**src/rtl/dp_types_pkg.sv**
```systemverilog
// Shared datapath types: machine word and 2-bit branch direction counter.
package dp_types_pkg;

  typedef logic [31:0] word_t;

  // Encoded so that bit 1 alone gives the taken prediction.
  typedef enum logic [1:0] {
    NH = 2'b00,
    NS = 2'b01,
    TS = 2'b10,
    TH = 2'b11
  } bpred_t;

endpackage : dp_types_pkg

```
**src/rtl/branch_target_buffer.sv**
```systemverilog
// Direct-mapped branch target buffer with a 2-bit direction counter per entry.
// Lookup is combinational from the current fetch PC; updates from branch
// resolution are written on the next rising edge (no write-through bypass).
// Optional build macro BTB_STATS_EN adds lookup/hit/mispredict counters.
module branch_target_buffer #(
  parameter int unsigned ENTRIES = 8
) (
  input  logic        CLK,
  input  logic        RST,
  input  logic [31:0] pc,
  output logic        pred_hit,
  output logic        pred_taken,
  output logic [31:0] pred_npc,
  input  logic        upd_en,
  input  logic [31:0] upd_pc,
  input  logic        upd_taken,
  input  logic [31:0] upd_target,
  input  logic        upd_pred_taken
`ifdef BTB_STATS_EN
  ,
  output logic [31:0] stat_lookups,
  output logic [31:0] stat_hits,
  output logic [31:0] stat_mispredicts
`endif
);

  import dp_types_pkg::*;

  localparam int unsigned IDXW = $clog2(ENTRIES);
  localparam int unsigned TAGW = 32 - IDXW - 2;

  logic [ENTRIES-1:0] valid_q;
  logic [TAGW-1:0]    tag_q    [ENTRIES];
  word_t              target_q [ENTRIES];
  bpred_t             state_q  [ENTRIES];

  logic [IDXW-1:0] lk_idx;
  logic [TAGW-1:0] lk_tag;
  logic [IDXW-1:0] upd_idx;
  logic [TAGW-1:0] upd_tag;
  logic            upd_hit;
  bpred_t          upd_state_nxt;

  assign lk_idx  = pc[IDXW+1:2];
  assign lk_tag  = pc[31:IDXW+2];
  assign upd_idx = upd_pc[IDXW+1:2];
  assign upd_tag = upd_pc[31:IDXW+2];

  // Byte-offset bits never participate in indexing or tag compare.
  logic unused_addr_bits;
  assign unused_addr_bits = ^{pc[1:0], upd_pc[1:0]};

  // Lookup: hit on valid tag match, fall through to pc+4 unless predicted taken.
  always_comb begin
    pred_hit   = 1'b0;
    pred_taken = 1'b0;
    pred_npc   = 32'(pc + 32'd4);
    if (valid_q[lk_idx] && (tag_q[lk_idx] == lk_tag)) begin
      pred_hit = 1'b1;
    end
    if (pred_hit && ((state_q[lk_idx] == TH) || (state_q[lk_idx] == TS))) begin
      pred_taken = 1'b1;
      pred_npc   = target_q[lk_idx];
    end
  end

  // Resolution side: hit detection and saturating counter next state.
  always_comb begin
    upd_hit       = valid_q[upd_idx] && (tag_q[upd_idx] == upd_tag);
    upd_state_nxt = state_q[upd_idx];
    case (state_q[upd_idx])
      NH:      upd_state_nxt = upd_taken ? NS : NH;
      NS:      upd_state_nxt = upd_taken ? TS : NH;
      TS:      upd_state_nxt = upd_taken ? TH : NS;
      TH:      upd_state_nxt = upd_taken ? TH : TS;
      default: upd_state_nxt = NH;
    endcase
  end

  // Table write: train on hit, allocate only taken branches on miss.
  always_ff @(posedge CLK) begin
    if (RST) begin
      valid_q  <= '0;
      tag_q    <= '{default: '0};
      target_q <= '{default: '0};
      state_q  <= '{default: NH};
    end else if (upd_en) begin
      if (upd_hit) begin
        state_q[upd_idx] <= upd_state_nxt;
        if (upd_taken) begin
          target_q[upd_idx] <= upd_target;
        end
      end else if (upd_taken) begin
        valid_q[upd_idx]  <= 1'b1;
        tag_q[upd_idx]    <= upd_tag;
        target_q[upd_idx] <= upd_target;
        state_q[upd_idx]  <= TS;
      end
    end
  end

`ifdef BTB_STATS_EN
  // Free-running statistics, wrapping modulo 2^32.
  always_ff @(posedge CLK) begin
    if (RST) begin
      stat_lookups     <= '0;
      stat_hits        <= '0;
      stat_mispredicts <= '0;
    end else begin
      stat_lookups <= 32'(stat_lookups + 32'd1);
      if (pred_hit) begin
        stat_hits <= 32'(stat_hits + 32'd1);
      end
      if (upd_en && (upd_taken != upd_pred_taken)) begin
        stat_mispredicts <= 32'(stat_mispredicts + 32'd1);
      end
    end
  end
`else
  // Prediction echo only feeds the statistics.
  logic unused_upd_pred_taken;
  assign unused_upd_pred_taken = upd_pred_taken;
`endif

endmodule : branch_target_buffer

```
**config.mk**
```make
export PLATFORM = asap7
export DESIGN_NAME = branch_target_buffer
export DESIGN_NICKNAME = d
export VERILOG_FILES = /design/src/rtl/dp_types_pkg.sv /design/src/rtl/branch_target_buffer.sv
export SDC_FILE = /design/constraint.sdc
export NUM_CORES = 1
export LEC_CHECK = 0
export ABC_AREA = 1
export BUFFER_PORTS_ARGS = -buffer_cell BUFx2_ASAP7_75t_R
export CAP_MARGIN = 20
export CELL_PAD_IN_SITES_DETAIL_PLACEMENT = 0
export CELL_PAD_IN_SITES_GLOBAL_PLACEMENT = 1
export CORE_ASPECT_RATIO = 1.4
export CORE_MARGIN = 1.5
export CORE_UTILIZATION = 38
export CORNER = BC
export DETAILED_ROUTE_END_ITERATION = 7
export GPL_TIMING_DRIVEN = 0
export PLACE_DENSITY = 0.72
export SETUP_SLACK_MARGIN = 30.0
export SYNTH_ARGS = -nofsm -noshare
export SYNTH_HDL_FRONTEND = slang
export SYNTH_SLANG_ARGS = --single-unit
```
**constraint.sdc**
```tcl
# times in ps, capacitances in fF
create_clock -name CLK -period 1380 [get_ports CLK]
set_input_delay 276 -clock CLK [delete_from_list [all_inputs] [get_ports CLK]]
set_output_delay 276 -clock CLK [all_outputs]
set_load 2 [all_outputs]
```
==> run summary, run 1 <==
outcome -> finished, final reports clean
clock share of power -> 0.342
full die area -> 1430 um^2
#FFs+latches synth -> 496
crit-path cells -> BUFx2, INVx1, NOR2x1, BUFx3, AO22x1, OAI21x1, NAND3x1, NAND2x1, NOR2x1, NAND2x1, INVx1, NAND2x1, NOR2x1, NAND2x1, BUFx3, OAI21x1, NAND2x1, BUFx2
Worst Setup End Kind -> primary output
row count -> 151
clock-pin slew on the worst setup and hold paths -> 16 ps
vias in the first global route -> 30100
P_sw -> 0.000386 W
Synth cell types -> 37
Vias -> 35900
Slew @ Worst Pin -> 113 ps
clk root buf -> BUFx8
crit path time final -> 979 ps
Final setup viols -> 0
grt total ovfl -> 0
crit-path max cell delay -> 58 ps
TritonCTS Buffers -> 27
worst path arrival time -> 703 ps
PD cells -> 2520 nW/um^2
most frequent cells in the layout -> NAND2x1 (547), DFFHQNx1 (496), INVx1 (398)
post-detail-place hpwl -> 13000 um
CP bufs+invs -> 6
hold_sp -> target_q[52]
antenna-violating nets left -> 0
startpoint types -> input port
drt wl/cell -> 3.92 um
WS Path Type -> input port to primary output
CP dominant cell by count -> NAND2x1
switching portion of total power -> 0.313
RR Startpoint -> tag_q[94]
layout cell share with drive strength beyond 1 -> 0.274
Hold Buf Count CTS -> 0
Data required, critical path -> 1104 ps
reg-to-reg endpoint -> tag_q[51]
setup_tns -> 0 ps
commonest non-fill, non-tap cell in the layout -> NAND2x1
Syn Nets -> 3822
number of I/O port buffers -> 101
leakage power -> 306 nW
hold path endpoint -> target_q[52]
CTS max path bufs -> 3
DR iter-0 viols -> 711
RSZ-0062 raised after global routing -> false
IO Count -> 135
Final Cycle Share -> 0.710
Final nets -> 3952
Worst path slowest cell -> NOR2x1
Mapped Avg Cell Area -> 0.123 um^2
vias per cell -> 8.44
worst reg2reg setup slack -> 1007 ps
ys async rst share -> 0
GRT Overall Usage -> 0.135
# DRC -> 0
Initial Util -> 0.383
Layout area overhead -> 6.44%
Max-Cap Viols -> 0
first-pass GRT wire length -> 22200 um
ANT cells -> 0
count of final hold-check violations -> 0
Non-Filler Instances -> 4250
CP max FO -> 10
M3 Wirelength -> 8750 um
htree depth -> 1
Slew headroom -> 0.646
Syn. warnings -> 1
Post-Synthesis Cells -> 3721
dominant synthesized flop cell -> DFFHQNx1
Pint -> 0.000844 W
later-pin clock latency in the skew report -> 87 ps
Placer Congestion -> 0.669
final max-slew violation count -> 0
fmax -> 1.02 GHz
drt total wl -> 16600 um
Setup Skew -> 14.5 ps
die height -> 44.1 um
CTS tree -> built
CP top delay family -> simple AND/OR/NAND/NOR gates
Post-CTS Setup Repair Bufs -> 0
share of power burned in registers -> 0.462
M4 WL -> 1590 um
largest net degree at the start of global routing -> 26
M2 Wirelength -> 5720 um
mapped cell area -> 458 um^2
# placed instances -> 4200
CTS Sinks -> 496
TritonRoute pass-1 iters -> 4
sequential cell area fraction in the yosys report -> 0.316
worst-case vdd ir drop -> 1.20 mV
combinational power share -> 0.196
cell count of the worst reg-to-reg path -> 15
post-cts sizing count -> 0
Core ar. -> 1200 um^2
Hold Path Stages -> 1
die width -> 32.4 um
Hold Path Class -> flop to flop
==> how the worst max path moves through the flow <==
stage                      from           end  slack (ps)  cells past startpoint
after floorplan           pc[2]   pred_npc[0]         544                     17
after global placement    pc[3]   pred_npc[6]         410                     18
after detailed placement  pc[3]   pred_npc[6]         414                     18
after CTS                 pc[3]   pred_npc[6]         415                     18
after global routing      pc[3]   pred_npc[6]         399                     17
final                     pc[3]  pred_npc[10]         401                     18
==> power groups by stage <==
| stage | combinational, W | clock [W] | sequential (W) |
|---|---|---|---|
| CTS | 0.000238 | 0.000419 | 0.000570 |
| global route | 0.000246 | 0.000433 | 0.000569 |
| finish | 0.000241 | 0.000421 | 0.000569 |
| detailed placement | 0.000237 | 0 | 0.000588 |
| floorplan | 0.000183 | 0 | 0.000587 |
| global placement | 0.000237 | 0 | 0.000588 |
==> cell type report <==
type | instances | area (um^2)
buffer | 309 | 25.1
clock buffer | 35 | 9.51
clock inverter | 15 | 1.60
fill | 6120 | 708
inverter | 406 | 18.1
multi-input combinational | 2510 | 270
sequential | 496 | 145
tap | 378 | 11.0
timing repair buffer | 101 | 7.36
==> metal layers <==
metal / global-route usage / vias up / share of wire
M2: 0.283 / 20600 / 0.34
M7: 0 / - / 0
M3: 0.304 / 2364 / 0.53
M1: - / 12700 / -
M5: 0.0303 / 6 / 0.034
M4: 0.0290 / 278 / 0.096
M6: 0 / 0 / 0.00030
==> stage by stage <==
stage                     hold slack, ps  cell area, um^2  power, W  worst slack (ps)  utilization
after CTS                           36.3              488   0.00123               415        0.408
after detailed placement            36.0              477  0.000825               414        0.399
final                               36.5              488   0.00123               401        0.408
after global routing                37.6              488   0.00125               399        0.408
after floorplan                     34.4              458  0.000770               544            -
after global placement              35.5              477  0.000825               410        0.399
==> cells by family (layout without fill, tap and decap cells) <==
group	Yosys count	in the layout	synth area share
AOI/OAI and AO/OA	1366	1366	0.335
and+or+nand+nor	1090	1090	0.237
buffers and inverters	715	866	0.0942
DFF	496	496	0.316
xor gates and xnor gates	54	54	0.0189
==> registers in the layout, summed over array words and instances (netlist names) <==
register	count
state_q	16
valid_q	8
target_q	256
tag_q	216
==> synth_stat cells (all sizes together), types with 24 or more instances <==
master  number  share of area
OA22        24         0.0076
AO21       243          0.046
AOI211      37          0.014
AO221       46          0.015
NOR2       251          0.048
XOR2        42          0.015
OAI21      132          0.034
OAI22       26         0.0083
DFFHQN     496           0.32
AOI21      381          0.097
OA21       325          0.072
AND3        44         0.0084
AND2        40         0.0076
INV        406          0.039
NAND3      150          0.052
OA211      127          0.032
NAND2      554           0.11
BUF        309          0.055
Power figures use the tool's default switching activity.
==> run 2, diff against run 1 <==
- ABC_AREA: 1 -> 0
- clock period: 1380 -> 1010 ps (I/O delays scaled with it)
==> run 2 against run 1 <==
- critical path depth down 3
- core utilization up 0.14 points
- worst setup slack worse by 270 ps
- global-route usage up 1.5 points
- via count about the same
- clock power up 44%
- routed wire length up 1.1%
- non-clock buffer count up 18
- sequential power up 36%
- final cell count down 10%
- register-to-register slack worse by 390 ps
- largest power group unchanged
==> run summary, run 2 <==
M4 Track Usage GR -> 0.0493 (was 0.0290)
fmax -> 1.14 GHz
grt M3 use -> 0.329 (was 0.304)
setup_tns -> 0 ps (unchanged)
ys async rst share -> 0 (unchanged)
ANT cells -> 0 (unchanged)
outcome -> finished, final reports clean (unchanged)
Syn. warnings -> 1 (unchanged)
CTS max path bufs -> 3 (unchanged)
most frequent cell after synthesis -> OA211x2 (was NAND2x1)
final max-slew violation count -> 0 (unchanged)
#FFs+latches synth -> 496 (unchanged)
Synth cell types -> 41 (was 37)
largest net degree at the start of global routing -> 27 (was 26)
IO Count -> 135 (unchanged)
die width -> 30.7 um (was 32.4 um)
Placer Congestion -> 0.702 (was 0.669)
Top Registers -> target_q: 256 flops, tag_q: 216 flops, state_q: 16 flops (unchanged)
clk root buf -> BUFx8 (unchanged)
antenna-violating nets left -> 0 (unchanged)
post-cts sizing count -> 0 (unchanged)
Slew @ Worst Pin -> 113 ps (about the same)
TritonCTS Buffers -> 26 (was 27)
RSZ-0062 raised after global routing -> false (unchanged)
Final nets -> 3533 (was 3952)
CTS Sinks -> 496 (unchanged)
TritonRoute pass-1 iters -> 6 (was 4)
worst path arrival time -> 675 ps (was 703 ps)
drt total wl -> 16800 um (was 16600 um)
max reg flops -> 256 (unchanged)
commonest non-fill, non-tap cell in the layout -> OA211x2 (was NAND2x1)
vias per cell -> 9.41 (was 8.44)
grt total ovfl -> 0 (unchanged)
layout cell share with drive strength beyond 1 -> 0.437 (was 0.274)
GRT Overall Usage -> 0.150 (was 0.135)
M2 usage -> 0.301 (was 0.283)
area leader, netlist -> DFFHQNx1 (unchanged)
CTS tree -> built (unchanged)
Vias -> 35900 (about the same)
startpoint types -> input port (unchanged)
htree depth -> 1 (unchanged)
later-pin clock latency in the skew report -> 82 ps (was 87 ps)
full die area -> 1280 um^2 (was 1430 um^2)
WS Path Type -> input port to primary output (unchanged)
worst-case vdd ir drop -> 1.85 mV (was 1.20 mV)
Post-CTS Setup Repair Bufs -> 0 (unchanged)
DR iter-0 viols -> 1036 (was 711)
Yosys top cell area share -> 0.355 (was 0.316)
count of final hold-check violations -> 0 (unchanged)
drt wl/cell -> 4.42 um (was 3.92 um)
crit path from -> pc[2] (was pc[3])
row count -> 143 (was 151)
clock-pin slew on the worst setup and hold paths -> 15 ps (was 16 ps)
Hold Buf Count CTS -> 0 (unchanged)
# DRC -> 0 (unchanged)
Data required, critical path -> 808 ps (was 1104 ps)
busiest layer in global routing -> M3 (unchanged)
mapped cell area -> 407 um^2 (was 458 um^2)
Reg with most FFs -> target_q (unchanged)
number of I/O port buffers -> 97 (was 101)
RR Startpoint -> tag_q[6] (was tag_q[94])
Hold Path Class -> flop to flop (unchanged)
Mapped Avg Cell Area -> 0.123 um^2 (about the same)
hold_sp -> valid_q[1] (was target_q[52])
leakage power -> 307 nW (was 306 nW)
crit path time final -> 877 ps
PD cells -> 3790 nW/um^2 (was 2520 nW/um^2)
Post-Synthesis Cells -> 3307 (was 3721)
Non-Filler Instances -> 3810 (was 4250)
Syn Nets -> 3408 (was 3822)
Initial Util -> 0.382 (was 0.383)
Setup Skew -> 11.2 ps (was 14.5 ps)
Slew headroom -> 0.648 (was 0.646)
post-detail-place hpwl -> 12400 um (was 13000 um)
most frequent cells in the layout -> OA211x2 (745), NAND2x1 (531), DFFHQNx1 (496) (was NAND2x1 (547), DFFHQNx1 (496), INVx1 (398))
Final setup viols -> 0 (unchanged)
sequential cell area fraction in the yosys report -> 0.355 (was 0.316)
# placed instances -> 3762 (was 4200)
Final Cycle Share -> 0.868
Max-Cap Viols -> 0 (unchanged)
CP max FO -> 10 (unchanged)
Core ar. -> 1070 um^2 (was 1200 um^2)
power after layout -> 0.00166 W (was 0.00123 W)
Worst Setup End Kind -> primary output (unchanged)
die height -> 41.7 um (was 44.1 um)
Layout area overhead -> 7.27% (was 6.44%)
dominant synthesized flop cell -> DFFHQNx1 (unchanged)
ranking of synthesized cells by area -> DFFHQNx1 (35%), OA211x2 (21%), NAND2x1 (11%) (was DFFHQNx1 (32%), NAND2x1 (10%), AOI21x1 (9.7%))
synth cell count leaders -> OA211x2 (745), NAND2x1 (531), DFFHQNx1 (496) (was NAND2x1 (547), DFFHQNx1 (496), INVx1 (398))
first-pass GRT wire length -> 22100 um (was 22200 um)
vias in the first global route -> 29200 (was 30100)
## run 2: changes by cell type in the layout (fill, tap and decap cells not counted), sizes merged, moves of 20 or more
cell,before,now
BUF,445,465
NAND3,150,3
OA211,127,745
INV,420,332
AND3,44,19
NOR2,251,31
AO221,46,12
AOI211,37,16
OR3,2,137
OA21,325,67
AOI21,381,30
OAI21,132,13
OR2,13,91
## run 2: worst paths after layout
kind / to / slack [ps] / depth (start not counted)
hold / removal: valid_q[1] / 37 / 1
setup / recovery: pred_npc[30] / 133 / 15
hold reg to reg: valid_q[1] / 37 / 1
setup reg to reg: tag_q[96] / 618 / 12
## run 2: where the power goes
part	internal [W]	switching, W
Clock	0.000317	0.000291
Sequential	0.000762	0.0000114
Combinational	0.000114	0.000162
## run 2: area by class of cell
cell class	count	area [um^2]
tap	358	10.4
multi-input combinational	2158	224
clock buffer	37	10.9
sequential	496	145
inverter	322	14.1
buffer	331	25.0
timing repair buffer	97	7.07
fill	5515	630
clock inverter	11	1.18
## run 2: through the flow
stage	hold WS [ps]	util	cell area [um^2]	setup slack (ps)
after CTS	36.8	0.409	437	161
after global routing	38.4	0.409	437	142
after global placement	36.5	0.398	425	160
after floorplan	35.4	-	407	290
after detailed placement	36.5	0.398	425	163
final	36.8	0.409	437	133
## run 2: worst max-delay path: stages
cell      delay (ps)
BUFx2             23
INVx1             41
AND2x2            22
BUFx2             33
BUFx2             38
AOI211x1          49
AO32x1            40
OR4x1             27
OR4x1             27
OR4x1             31
BUFx2             28
BUFx3             26
AO21x1            26
OA21x2            16
BUFx2             15
## run 2: per-layer routing
layer | vias to the layer above | wire [um] | part of all wire
M1 | 11900 | - | -
M2 | 20200 | 5310 | 0.32
M3 | 3216 | 8540 | 0.51
M4 | 523 | 2130 | 0.13
M5 | 16 | 798 | 0.047
M6 | 6 | 23 | 0.0014
M7 | - | 27 | 0.0016
## run 2: kinds of logic after synthesis
| logic type | share of synthesized area |
|---|---|
| AOI/OAI and AO/OA | 0.328 |
| and+or+nand+nor | 0.201 |
| buffers and inverters | 0.0959 |
| DFF | 0.355 |
| xor gates and xnor gates | 0.0193 |
| adders and majority gates | 0.000644 |
